File: config.mk
export PLATFORM = asap7
export DESIGN_NAME = alu_sekwencer
export DESIGN_NICKNAME = d
export VERILOG_FILES = /design/src/rtl/alu_pkg.sv /design/src/rtl/alu_flagi.sv /design/src/rtl/alu_sekwencer.sv
export SDC_FILE = /design/constraint.sdc
export NUM_CORES = 1
export LEC_CHECK = 0
export BUFFER_PORTS_ARGS = -buffer_cell BUFx4_ASAP7_75t_R
export CAP_MARGIN = 25
export CORE_MARGIN = 2
export CORE_UTILIZATION = 43
export CORNER = TC
export CTS_CLUSTER_DIAMETER = 20
export CTS_CLUSTER_SIZE = 14
export DETAILED_ROUTE_END_ITERATION = 10
export PLACE_DENSITY = 0.68
export SETUP_SLACK_MARGIN = 40.0
export SYNTH_ARGS = -nofsm -noshare
export SYNTH_HDL_FRONTEND = slang
export SYNTH_HIERARCHICAL = 1
export SYNTH_MINIMUM_KEEP_SIZE = 0
export SYNTH_SLANG_ARGS = --single-unit
File: constraint.sdc
# times in ps, capacitances in fF
create_clock -name clk -period 290 [get_ports clk]
set_clock_uncertainty 5 [all_clocks]
set_input_delay 72.5 -clock clk [delete_from_list [all_inputs] [get_ports clk]]
set_output_delay 72.5 -clock clk [all_outputs]
set_load 2 [all_outputs]
File: src/rtl/alu_pkg.sv
// Shared definitions for the multi-byte ALU sequencer: ALU op encoding and FSM state codes.
package alu_pkg;

    localparam logic [1:0] OP_ADD = 2'b00;
    localparam logic [1:0] OP_SUB = 2'b01;
    localparam logic [1:0] OP_OR  = 2'b10;
    localparam logic [1:0] OP_AND = 2'b11;

    localparam logic [1:0] BEZCZYNNY = 2'd0;
    localparam logic [1:0] LICZ      = 2'd1;
    localparam logic [1:0] GOTOWE    = 2'd2;

    function automatic logic parzystosc8(input logic [7:0] bajt);
        return ^bajt;
    endfunction

endpackage

File: src/rtl/alu_flagi.sv
// Flag accumulation for the sequencer: carry chain register, Z AND-chain and result parity XOR.
module alu_flagi
    import alu_pkg::*;
(
    input  logic       clk,
    input  logic       rst_n,
    input  logic       clear_i,
    input  logic       cin_i,
    input  logic       step_i,
    input  logic       last_i,
    input  logic       alu_c_i,
    input  logic       alu_z_i,
    input  logic [7:0] wynik_bajt_i,
    output logic       carry_o,
    output logic       z_nxt_o,
    output logic       par_nxt_o
);

    logic carry_q, carry_d;
    logic z_acc_q, z_acc_d;
    logic par_q, par_d;

    assign carry_o   = carry_q;
    assign z_nxt_o   = z_acc_q & alu_z_i;
    assign par_nxt_o = par_q ^ parzystosc8(wynik_bajt_i);

    always_comb begin
        carry_d = carry_q;
        z_acc_d = z_acc_q;
        par_d   = par_q;
        if (clear_i) begin
            carry_d = cin_i;
            z_acc_d = 1'b1;
            par_d   = 1'b0;
        end else if (step_i) begin
            // Carry drives alu_bitP directly, so it keeps the last value sent after the final byte.
            if (!last_i) begin
                carry_d = alu_c_i;
            end
            z_acc_d = z_nxt_o;
            par_d   = par_nxt_o;
        end
    end

    always_ff @(posedge clk or negedge rst_n) begin
        if (!rst_n) begin
            carry_q <= 1'b0;
            z_acc_q <= 1'b0;
            par_q   <= 1'b0;
        end else begin
            carry_q <= carry_d;
            z_acc_q <= z_acc_d;
            par_q   <= par_d;
        end
    end

endmodule

File: src/rtl/alu_sekwencer.sv
// Multi-byte sequencer around an external 8-bit ALU, one byte per cycle from the LSB.
// Optional ALU_SEKW_AKUM_EN adds uzyj_akum_i to take operand A from the current result.
module alu_sekwencer
    import alu_pkg::*;
#(
    parameter int unsigned BAJTY = 2
) (
    input  logic                 clk,
    input  logic                 rst_n,
    input  logic                 start_i,
    output logic                 gotowy_o,
    input  logic [1:0]           op_i,
    input  logic [8*BAJTY-1:0]   arg_a_i,
    input  logic [8*BAJTY-1:0]   arg_b_i,
    input  logic                 przen_we_i,
`ifdef ALU_SEKW_AKUM_EN
    input  logic                 uzyj_akum_i,
`endif
    output logic [7:0]           alu_a_o,
    output logic [7:0]           alu_b_o,
    output logic [1:0]           alu_wybor_o,
    output logic                 alu_bitp_o,
    input  logic [7:0]           alu_wynik_i,
    input  logic                 alu_c_i,
    input  logic                 alu_z_i,
    input  logic                 alu_ov_i,
    output logic [8*BAJTY-1:0]   wynik_o,
    output logic                 c_o,
    output logic                 z_o,
    output logic                 ov_o,
    output logic                 even_o,
    output logic                 wazny_o
);

    localparam int unsigned W  = 8 * BAJTY;
    localparam int unsigned KW = (BAJTY > 1) ? $clog2(BAJTY) : 1;
    localparam logic [KW-1:0] K_OST = KW'(BAJTY - 1);

    logic [1:0]    state_q, state_d;
    logic [KW-1:0] k_q, k_d;
    logic [W-1:0]  a_q, a_d, b_q, b_d;
    logic [W-1:0]  sh_q, sh_d;
    logic [W-1:0]  wynik_q, wynik_d;
    logic          c_q, c_d, z_q, z_d, ov_q, ov_d, even_q, even_d;
    logic [7:0]    alu_a_q, alu_a_d, alu_b_q, alu_b_d;
    logic [1:0]    alu_wybor_q, alu_wybor_d;

    logic          akcept, krok, ostatni;
    logic          z_nxt, par_nxt;
    logic [W-1:0]  arg_a_sel;

    assign akcept  = start_i && (state_q == BEZCZYNNY);
    assign krok    = (state_q == LICZ);
    assign ostatni = (k_q == K_OST);

`ifdef ALU_SEKW_AKUM_EN
    assign arg_a_sel = uzyj_akum_i ? wynik_q : arg_a_i;
`else
    assign arg_a_sel = arg_a_i;
`endif

    alu_flagi u_flagi (
        .clk          (clk),
        .rst_n        (rst_n),
        .clear_i      (akcept),
        .cin_i        (przen_we_i),
        .step_i       (krok),
        .last_i       (ostatni),
        .alu_c_i      (alu_c_i),
        .alu_z_i      (alu_z_i),
        .wynik_bajt_i (alu_wynik_i),
        .carry_o      (alu_bitp_o),
        .z_nxt_o      (z_nxt),
        .par_nxt_o    (par_nxt)
    );

    always_comb begin
        state_d     = state_q;
        k_d         = k_q;
        a_d         = a_q;
        b_d         = b_q;
        sh_d        = sh_q;
        wynik_d     = wynik_q;
        c_d         = c_q;
        z_d         = z_q;
        ov_d        = ov_q;
        even_d      = even_q;
        alu_a_d     = alu_a_q;
        alu_b_d     = alu_b_q;
        alu_wybor_d = alu_wybor_q;

        unique case (state_q)
            BEZCZYNNY: begin
                if (akcept) begin
                    // Byte 0 goes to the ALU right away; the rest wait in shift registers.
                    alu_a_d     = arg_a_sel[7:0];
                    alu_b_d     = arg_b_i[7:0];
                    alu_wybor_d = op_i;
                    a_d         = arg_a_sel >> 8;
                    b_d         = arg_b_i >> 8;
                    k_d         = '0;
                    state_d     = LICZ;
                end
            end
            LICZ: begin
                sh_d[{k_q, 3'b000} +: 8] = alu_wynik_i;
                if (ostatni) begin
                    wynik_d = sh_d;
                    c_d     = alu_c_i;
                    ov_d    = alu_ov_i;
                    z_d     = z_nxt;
                    even_d  = par_nxt;
                    k_d     = '0;
                    state_d = GOTOWE;
                end else begin
                    alu_a_d = a_q[7:0];
                    alu_b_d = b_q[7:0];
                    a_d     = a_q >> 8;
                    b_d     = b_q >> 8;
                    k_d     = k_q + 1'b1;
                end
            end
            GOTOWE: begin
                state_d = BEZCZYNNY;
            end
            default: begin
                state_d = BEZCZYNNY;
            end
        endcase
    end

    always_ff @(posedge clk or negedge rst_n) begin
        if (!rst_n) begin
            state_q     <= BEZCZYNNY;
            k_q         <= '0;
            a_q         <= '0;
            b_q         <= '0;
            sh_q        <= '0;
            wynik_q     <= '0;
            c_q         <= 1'b0;
            z_q         <= 1'b0;
            ov_q        <= 1'b0;
            even_q      <= 1'b0;
            alu_a_q     <= '0;
            alu_b_q     <= '0;
            alu_wybor_q <= '0;
        end else begin
            state_q     <= state_d;
            k_q         <= k_d;
            a_q         <= a_d;
            b_q         <= b_d;
            sh_q        <= sh_d;
            wynik_q     <= wynik_d;
            c_q         <= c_d;
            z_q         <= z_d;
            ov_q        <= ov_d;
            even_q      <= even_d;
            alu_a_q     <= alu_a_d;
            alu_b_q     <= alu_b_d;
            alu_wybor_q <= alu_wybor_d;
        end
    end

    assign gotowy_o    = (state_q == BEZCZYNNY);
    assign wazny_o     = (state_q == GOTOWE);
    assign wynik_o     = wynik_q;
    assign c_o         = c_q;
    assign z_o         = z_q;
    assign ov_o        = ov_q;
    assign even_o      = even_q;
    assign alu_a_o     = alu_a_q;
    assign alu_b_o     = alu_b_q;
    assign alu_wybor_o = alu_wybor_q;

endmodule

==> results of run 1 <==
-- flip-flops by register name, indices dropped and copies added, names as in the netlist, 2 cells and up --
| signal | cells |
|---|---|
| alu_a_o | 8 |
| state_q | 2 |
| wynik_o | 16 |
| alu_wybor_o | 2 |
| alu_b_o | 8 |
| b_q | 8 |
| sh_q | 8 |
| a_q | 8 |
-- metal layers --
layer | up-vias | part of all wire [%] | global-route usage [%]
M1 | 1369 | - | -
M2 | 1983 | 35 | 13.28
M3 | 211 | 49 | 12.84
M4 | 58 | 10 | 2.671
M5 | 0 | 5.4 | 3.000
M6 | 0 | 0 | 0
M7 | - | 0 | 0
-- logic make-up (layout without fill, tap and decap cells) --
logic type | after synthesis | count (layout)
flip-flops | 68 | 68
other | 2 | 68
AND/OR/NAND/NOR | 59 | 59
buffers and inverters | 96 | 252
XOR/XNOR | 8 | 8
AO/OA/AOI/OAI | 84 | 84
-- synthesized netlist by cell type, drive strengths merged --
cell and number:
INV 79, DFFASRHQN 68, NAND2 25, AOI21 18, OR3 18, BUF 17
AO32 16, OA211 16, OAI21 16, OA21 11, AND2 7, AO21 7
XNOR2 7, NOR2 5, AND3 4, TIEHI 2, XOR2 1
-- metrics by stage --
step           utilization [%]  instances  area (µm²)  power (mW)  setup slack (ps)
2_1_floorplan                -        383       49.88       1.114             43.96
3_3_place_gp             56.81        539       60.43       1.325             14.53
3_5_place_dp             56.81        539       60.43       1.334             14.31
4_1_cts                  62.23        595       66.19       1.667             7.594
5_1_grt                  65.10        615       69.26       1.845            0.2035
6_report                 65.10        615       69.26       1.774             11.72
-- where the power goes --
group | leakage (nW) | switching, mW | total [mW] | internal (mW)
Clock | 1.95 | 0.0985 | 0.187 | 0.0890
Combinational | 37.7 | 0.476 | 1.04 | 0.562
Sequential | 11.8 | 0.0789 | 0.549 | 0.470
-- cell type report --
class	instances	area (µm²)	area share, %
clock inverter	2	0.1604	0.2316
inverter	79	3.703	5.347
clock buffer	14	1.487	2.147
tap	76	2.216	3.200
sequential	68	25.78	37.22
tie	68	2.974	4.295
multi-input combinational	151	16.36	23.62
timing repair inverter	6	0.4811	0.6947
timing repair buffer	151	16.10	23.24
-- final timing paths --
check / startpoint / end / slack (ps)
setup / recovery: state_q[1] / wazny_o / 12
hold / removal: rst_n / alu_a_o[2] / 24
setup reg to reg: state_q[1] / alu_b_o[1] / 24
hold reg to reg: sh_q[4] / sh_q[4] / 52
max in group asynchronous: rst_n / k_q / 201
min in group clk: op_i[1] / alu_wybor_o[1] / 27
-- worst max-delay path, delay by kind of cell (launching register included) --
kind	cells	cell delay, ps
buffers and inverters	3	49
flip-flops	1	71
AND/OR/NAND/NOR	1	18
-- timing repair --
item / in CTS / in global routing
endpoints found under the setup margin: 78 / 103
cloned: 6 / 2
resized for setup: 28 / 54
pin swaps: 1 / 18
setup buffers: 34 / 18
-- cells in the final DEF (no fill, tap or decap), drive strengths merged --
| cell type | instances |
|---|---|
| TIEHI | 68 |
| OA211 | 16 |
| XNOR2 | 7 |
| AND3 | 4 |
| AOI21 | 18 |
| OA21 | 11 |
| OAI21 | 16 |
| OR3 | 18 |
| INV | 87 |
| NOR2 | 5 |
| NAND2 | 25 |
| BUF | 165 |
| XOR2 | 1 |
| AO21 | 7 |
| DFFASRHQN | 68 |
| AO32 | 16 |
| AND2 | 7 |
==> impl_metrics.tcl, run 1 <==
set metrics [dict create \
    status "finished, final reports clean" \
    rsz0062_at_grt "true" \
    ys_ff_latch 68 \
    timing.final.crit_period_ps 278.3 \
    grt_pass1_wl_um 1749 \
    hold_buffers 0 \
    cp-end-kind "primary output" \
    cp.required_ps 213 \
    setup_viol 0 \
    max_stage_delay_ps 71 \
    dr_wl_m3_um 555 \
    yosys-top-cells-area "DFFASRHQNx1, INVx1, NAND2x1" \
    dr_wl_m4_um 113 \
    leakagePower_nw 51.40 \
    root_buffer "BUFx2" \
    clock_sinks 68 \
    area_growth_pct 47.38 \
    fp-row-count 38 \
    max_freq_ghz 3.594 \
    synth_comb_area_leader "compound AO/OA/AOI/OAI gates" \
    cts_buffers 9 \
    design.die.area_um2 208.9 \
    cts.reportedPaths.clkPinSlew_ps 35 \
    yosys.area_share.simple_pct 11.14 \
    crit_path_top_delay_cell "DFFASRHQNx1" \
    clk_latency_ps 63 \
    cts.path.max_buffers 2 \
    setup_tns_ps 0 \
    vias 3621 \
    ys_seq_area_share_pct 54.86 \
    fin_crit_sh_pct 95.96 \
    detail-route-antenna-nets 0 \
    drcViolationCount 0 \
    die_w_um 14.45 \
    diodes 0 \
    hold_path.class "primary input to async pin" \
    synth_cell_types 25 \
    synth_top_cell_area_share_pct 54.86 \
    drt_wl_total_um 1130 \
    yosysTopAreaCell "DFFASRHQNx1" \
    ys_warn_count 33 \
    synth-compound-area-share_pct 20.07 \
    overflow 0 \
    dp_hpwl_um 736.7 \
    nets 583 \
    grt_max_degree 69 \
    grt_pass1_vias 3423 \
    mappedNetlistArea_um2 46.99 \
    crit_chain "INVx2, BUFx6f, AND2x4, BUFx6f" \
    place.gp.congestion 0.5366 \
    synth_fa_ha_area_share_pct 0 \
    worstMarginPinSlew_ps 180.2 \
    crit_top_cell "BUFx6f" \
    crit_fanout 2 \
    portBuffers 89 \
    whs_ps 24.23 \
    io_pins 90 \
    initial_core_util_pct 44.17 \
    post_drt_wl_per_cell_um 1.837 \
    m2_length_um 400 \
    fillCellCount 599 \
    cap_violations 0 \
    vias_per_cell 5.888 \
    die_h_um 14.45 \
    cp-start-kind "register" \
    track_usage_pct 6.469 \
    rr_worst_depth 7 \
    relSlewSlack_pct 43.68 \
    syn_area_per_cell_um2 0.1482 \
    critPathKind "register to primary output" \
    cts_tree "built" \
    synth-xor-area-share_pct 2.886 \
    p_per_area_nw_per_um2 25620 \
    crit_arrival_ps 201 \
    core_area_um2 106.4 \
    drt_iter0_markers 103 \
    hold_violations 0 \
    drt_first_pass_iters 3 \
    drv_slew 0 \
    syn_inst 317 \
    cts-htree-levels 3 \
    drive_above_1_share_pct 41.37 \
    vdd_drop_max_uv 9607 \
]
Note: power is estimated with default switching activity, not from simulation.
==> run 2: changes to the inputs <==
- SYNTH_HIERARCHICAL: 1 -> default
- SYNTH_MINIMUM_KEEP_SIZE: 0 -> default
==> run 2 against run 1 <==
  * Routed wire length grew 1.1%
  * Maximum frequency grew 1.1%
  * Final cell count shrank 0.98%
  * Clock power is essentially flat
  * Total power grew 6.7%
  * Combinational power grew 12%
  * First-iteration DRC count shrank 13%
  * Utilization grew 4.6 points
==> impl_metrics.tcl, run 2 <==
set metrics [dict create \
    status "finished, final reports clean" \
    cts-htree-levels 3 \
    yosysTopAreaCell "DFFASRHQNx1" \
    hold_path.class "primary input to register" \
    ys_ff_latch 68 \
    vdd_drop_max_uv 10180 \
    critPathKind "register to primary output" \
    cts_buffers 9 \
    grt_pass1_wl_um 1691 \
    place.gp.congestion 0.5317 \
    detail-route-antenna-nets 0 \
    drt_iter0_markers 90 \
    critPathTopFamily "flip-flops" \
    cp-start-kind "register" \
    largest_register_ffs 16 \
    cts_tree "built" \
    max_stage_delay_ps 75 \
    drt_wl_total_um 1142 \
    timing.rr.start "state_q[0]" \
    cts.path.max_buffers 2 \
    clock_sinks 68 \
    diodes 0 \
    fp-row-count 37 \
    die_h_um 14.32 \
    io_pins 90 \
    synth_cell_types 24 \
    totalPowerFinal_mw 1.894 \
    setup_tns_ps 0 \
    synth_top_cell_area_share_pct 56.31 \
    min-delay-start "alu_wynik_i[3]" \
    yosysMostFrequentCell "DFFASRHQNx1" \
    fillCellCount 540 \
    reg2reg_slack_ps 19 \
    syn_inst 297 \
    initial_core_util_pct 44.67 \
    hold_buffers 0 \
    setup_viol 0 \
    leakagePower_nw 55.40 \
    area_growth_pct 56.02 \
    hold_violations 0 \
    crit_path_top_delay_cell "DFFASRHQNx1" \
    grt_max_degree 69 \
    drive_above_1_share_pct 48.04 \
    portBuffers 89 \
    rsz0062_at_grt "true" \
    track_usage_pct 6.392 \
    crit_fanout 4 \
    crit_arrival_ps 198 \
    ys_seq_area_share_pct 56.31 \
    crit_chain "INVx1, AND2x2, BUFx6f" \
    ys_async_sr_fraction_pct 100.0 \
    synth_common_cells "DFFASRHQNx1, INVx1, NAND2x1" \
    fin_crit_sh_pct 94.90 \
    post_drt_wl_per_cell_um 1.875 \
    hold_end "wynik_o[11]" \
    relSlewSlack_pct 46.40 \
    dpl-instance-area_um2 59.63 \
    layout_common_cells "DFFASRHQNx1, TIEHIx1, INVx1, BUFx3, BUFx4" \
    drt_first_pass_iters 2 \
    worst-path-buf-inv 2 \
    drv_slew 0 \
    hold_depth 3 \
    drcViolationCount 0 \
    yosys-top-cells-area "DFFASRHQNx1, NAND2x1, INVx1" \
    nets 579 \
    cap_violations 0 \
    design.die.area_um2 205.0 \
    vias 3478 \
    cp-end-kind "primary output" \
    grt_pass1_vias 3193 \
    p_per_area_nw_per_um2 26510 \
    clk_latency_ps 63 \
    ys_warn_count 1 \
    core_area_um2 102.5 \
    root_buffer "BUFx2" \
    max_freq_ghz 3.634 \
    rr_worst_depth 8 \
    synthFlopType "DFFASRHQNx1" \
    die_w_um 14.32 \
    syn_area_per_cell_um2 0.1541 \
    cts.reportedPaths.clkPinSlew_ps 33 \
    overflow 0 \
    timing.final.crit_period_ps 275.2 \
    cp.required_ps 213 \
    vias_per_cell 5.711 \
    worstMarginPinSlew_ps 171.5 \
    r2r_end "alu_a_o[5]" \
    final_area_um2 71.43 \
    mappedNetlistArea_um2 45.78 \
    dp_hpwl_um 718.2 \
]
run 2: changes by cell type after synthesis, moves of 4 or more:
cell and delta:
AO21x1 +9, AO22x1 +16, AO32x1 -16, BUFx2 +4
INVx1 -15, NAND2x1 +10, NOR2x1 +6, OAI21x1 -6
OR3x1 -15
run 2: area by class of cell:
type / count / area [µm²] / share of cell area [%]
tie: 68 / 2.974 / 4.164
tap: 74 / 2.158 / 3.021
multi-input combinational: 149 / 16.83 / 23.56
timing repair buffer: 168 / 18.91 / 26.47
inverter: 63 / 2.887 / 4.042
sequential: 68 / 25.78 / 36.09
clock buffer: 16 / 1.677 / 2.347
timing repair inverter: 3 / 0.2187 / 0.3062
run 2: worst max-delay path by stage:
stage | startpoint | to | slack, ps | cells past startpoint
after floorplan | state_q[0] | alu_a_o[1] | 27 | 8
after global placement | alu_wynik_i[1] | u_flagi.par_q | 17 | 6
after detailed placement | alu_wynik_i[1] | u_flagi.par_q | 11 | 6
after CTS | state_q[1] | wazny_o | 12 | 3
after global routing | state_q[1] | wazny_o | 4 | 3
final | state_q[1] | wazny_o | 15 | 3
run 2: cells by family (layout without fill, tap and decap cells):
logic type	count (synthesis)	in the layout	share of synthesized area, %
AO/OA/AOI/OAI	85	85	20.86
XOR/XNOR	8	8	2.834
buffers and inverters	79	250	9.045
flip-flops	68	68	56.31
other	1	68	0.09554
AND/OR/NAND/NOR	56	56	10.86
run 2: what timing repair did:
action,4_1_cts,5_1_grt
setup buffers,36,25
pin swaps,4,16
gates cloned,5,8
endpoints found under the setup margin,58,93
resized for setup,33,89
run 2: tightest hold or removal path, cell delays in order:
cell and delay, ps:
BUFx4 24, NAND2x2 10, OAI21x1 7
run 2: through the flow:
step / std cells / hold WS, ps / utilization, % / setup WS (ps)
CTS: 576 / 24.36 / 64.42 / 12.11
detailed placement: 519 / 51.52 / 58.18 / 11.40
floorplan: 364 / 46.34 / - / 26.91
finish: 609 / 25.80 / 69.69 / 14.80
global placement: 519 / 51.71 / 58.18 / 16.76
global route: 609 / 19.26 / 69.69 / 3.650
run 2: per-layer routing:
layer / track usage (%) / up-vias / wire length [µm]
M7: 0 / - / 0
M2: 13.80 / 1865 / 425
M1: - / 1336 / -
M3: 11.83 / 221 / 549
M5: 3.311 / 0 / 71
M6: 0 / 0 / 0
M4: 2.613 / 56 / 97
run 2: report_power, final:
part           total [mW]  switching, mW  internal, mW
Sequential          0.548         0.0784         0.470
Combinational        1.16          0.503         0.655
Clock               0.188         0.0932        0.0949
Total                1.89          0.674          1.22
==> run 3: changes to the inputs <==
--- a/config.mk
+++ b/config.mk
@@ -8,4 +8,5 @@
 export BUFFER_PORTS_ARGS = -buffer_cell BUFx4_ASAP7_75t_R
 export CAP_MARGIN = 25
+export CORE_ASPECT_RATIO = 1.5
 export CORE_MARGIN = 2
 export CORE_UTILIZATION = 43
--- a/constraint.sdc
+++ b/constraint.sdc
@@ -4,3 +4,3 @@
 set_input_delay 72.5 -clock clk [delete_from_list [all_inputs] [get_ports clk]]
 set_output_delay 72.5 -clock clk [all_outputs]
-set_load 2 [all_outputs]
+set_load 0.5 [all_outputs]
==> run 3 against run 2 <==
  * Critical path type unchanged
  * Count of clock-buffer cells in the layout did not move
  * Critical path depth did not move
  * Sequential power barely moved
  * Maximum frequency rose by 3.6%
  * Largest cell class unchanged
  * Sequential share of layout area rose by 2.1 points
  * Combinational power fell by 17%
  * Hold slack improved by 3.3 ps
==> impl_metrics.tcl, run 3 (same netlist as run 2, synthesis figures left out) <==
set metrics [dict create \
    leakagePower_nw 48.01 \
    area_growth_pct 47.55 \
    crit_fanout 3 \
    grt_pass1_wl_um 1574 \
    dr_wl_m3_um 560 \
    drt_iter0_markers 135 \
    hold_violations 0 \
    die_w_um 12.42 \
    p_switching_uw 578.7 \
    cts.path.max_buffers 2 \
    vias 3342 \
    dp_hpwl_um 736.2 \
    clock_sinks 68 \
    combPwrFrac_pct 55.8 \
    fin_crit_sh_pct 91.60 \
    track_usage_pct 5.965 \
    vdd_drop_max_uv 6417 \
    crit_arrival_ps 188 \
    swShare_pct 33.63 \
    drt_first_pass_iters 3 \
    utilization_pct 64.98 \
    detail-route-antenna-nets 0 \
    pre_cts_ws_ps 15.05 \
    largest_register_ffs 16 \
    cts-htree-levels 3 \
    fillCellCount 565 \
    io_pins 90 \
    worstMarginPinSlew_ps 180.1 \
    place.gp.congestion 0.5551 \
    layout_common_cells "BUFx4, DFFASRHQNx1, TIEHIx1, INVx1, BUFx3" \
    core_area_um2 104.0 \
    cap_violations 0 \
    drive_above_1_share_pct 42.77 \
    vias_per_cell 5.598 \
    initial_core_util_pct 44.04 \
    drcViolationCount 0 \
    critPathKind "register to primary output" \
    nets 549 \
    post_drt_wl_per_cell_um 1.849 \
    portBuffers 89 \
    hold_buffers 0 \
    multi_input_area_um2 16.36 \
    overflow 0 \
    rsz0062_at_grt "true" \
    clkPwrFrac_pct 12.2 \
    timing.final.crit_period_ps 265.6 \
    dr_wl_m4_um 102 \
    fin_ws_ps 24.37 \
    seqCellArea_um2 25.78 \
    die_h_um 16.64 \
    drv_slew 0 \
    m2_length_um 378 \
    drt_wl_total_um 1104 \
    timing.rr.start "state_q[0]" \
    cp-end-kind "primary output" \
    p_seq_share_pct 31.9 \
    diodes 0 \
    relSlewSlack_pct 43.73 \
    cts_buffers 9 \
    cp.required_ps 213 \
    clk_latency_ps 61 \
    p_int_mw 1.142 \
    cts_tree "built" \
    root_buffer "BUFx4" \
    design.die.area_um2 206.7 \
    dpl-instance-area_um2 60.13 \
    grt_pass1_vias 3018 \
    setup_viol 0 \
    cts.reportedPaths.clkPinSlew_ps 21 \
    grt_max_degree 69 \
    status "finished, final reports clean" \
    layout.cells.most_common "BUFx4" \
    setup_tns_ps 0 \
    critPathLaunch "state_q[1]" \
    hold_path.class "primary input to async pin" \
    fp-row-count 46 \
    cp-start-kind "register" \
    max_freq_ghz 3.765 \
    p_per_area_nw_per_um2 25470 \
    final_area_um2 67.55 \
]
## run 3: layout make-up
| class | instances | area share (%) |
|---|---|---|
| Clock buffer | 16 | 2.871 |
| Timing Repair inverter | 3 | 0.3238 |
| Tap cell | 92 | 3.972 |
| Multi-Input combinational cell | 149 | 24.22 |
| Inverter | 63 | 4.231 |
| Timing Repair Buffer | 138 | 21.82 |
| Tie cell | 68 | 4.403 |
| Sequential cell | 68 | 38.16 |
## run 3: routing by layer
| metal | part of all wire (%) | GRT usage, % |
|---|---|---|
| M2 | 34 | 12.37 |
| M3 | 51 | 11.28 |
| M4 | 9.2 | 3.082 |
| M5 | 5.6 | 2.692 |
| M6 | 0 | 0 |
| M7 | 0 | 0 |
## run 3: power by group through the flow
stage	combinational (mW)	sequential (mW)	clock, mW
after global placement	0.694	0.570	0
after CTS	0.726	0.560	0.212
final	0.961	0.549	0.211
after floorplan	0.490	0.558	0
after detailed placement	0.700	0.572	0
after global routing	1.01	0.557	0.222
## run 3: final timing paths
check,to,cells after the start,slack (ps)
min in group clk,ov_o,2,32
max reg2reg,alu_b_o[0],8,29
max in group asynchronous,sh_q[1],1,200
min reg2reg,alu_a_o[0],1,52
min,a_q[4],1,29
max,wazny_o,3,24
## run 3: critical path: stages, from the launching register on
cell and delay [ps]:
DFFASRHQNx1 67, INVx1 21, AND2x2 24, BUFx6f 15
## run 3: what timing repair did
item | CTS | global route
resized for setup | 9 | 50
endpoints found under the setup margin | 36 | 66
setup buffers | 3 | 29
gates cloned | 1 | 10
pin swaps | 2 | 10
## run 3: per-stage QoR
stage	instances	hold WS (ps)	total power [mW]
detailed placement	538	51.59	1.272
global placement	538	51.65	1.264
finish	597	29.13	1.721
floorplan	364	46.34	1.048
global route	597	27.88	1.790
CTS	558	30.50	1.499
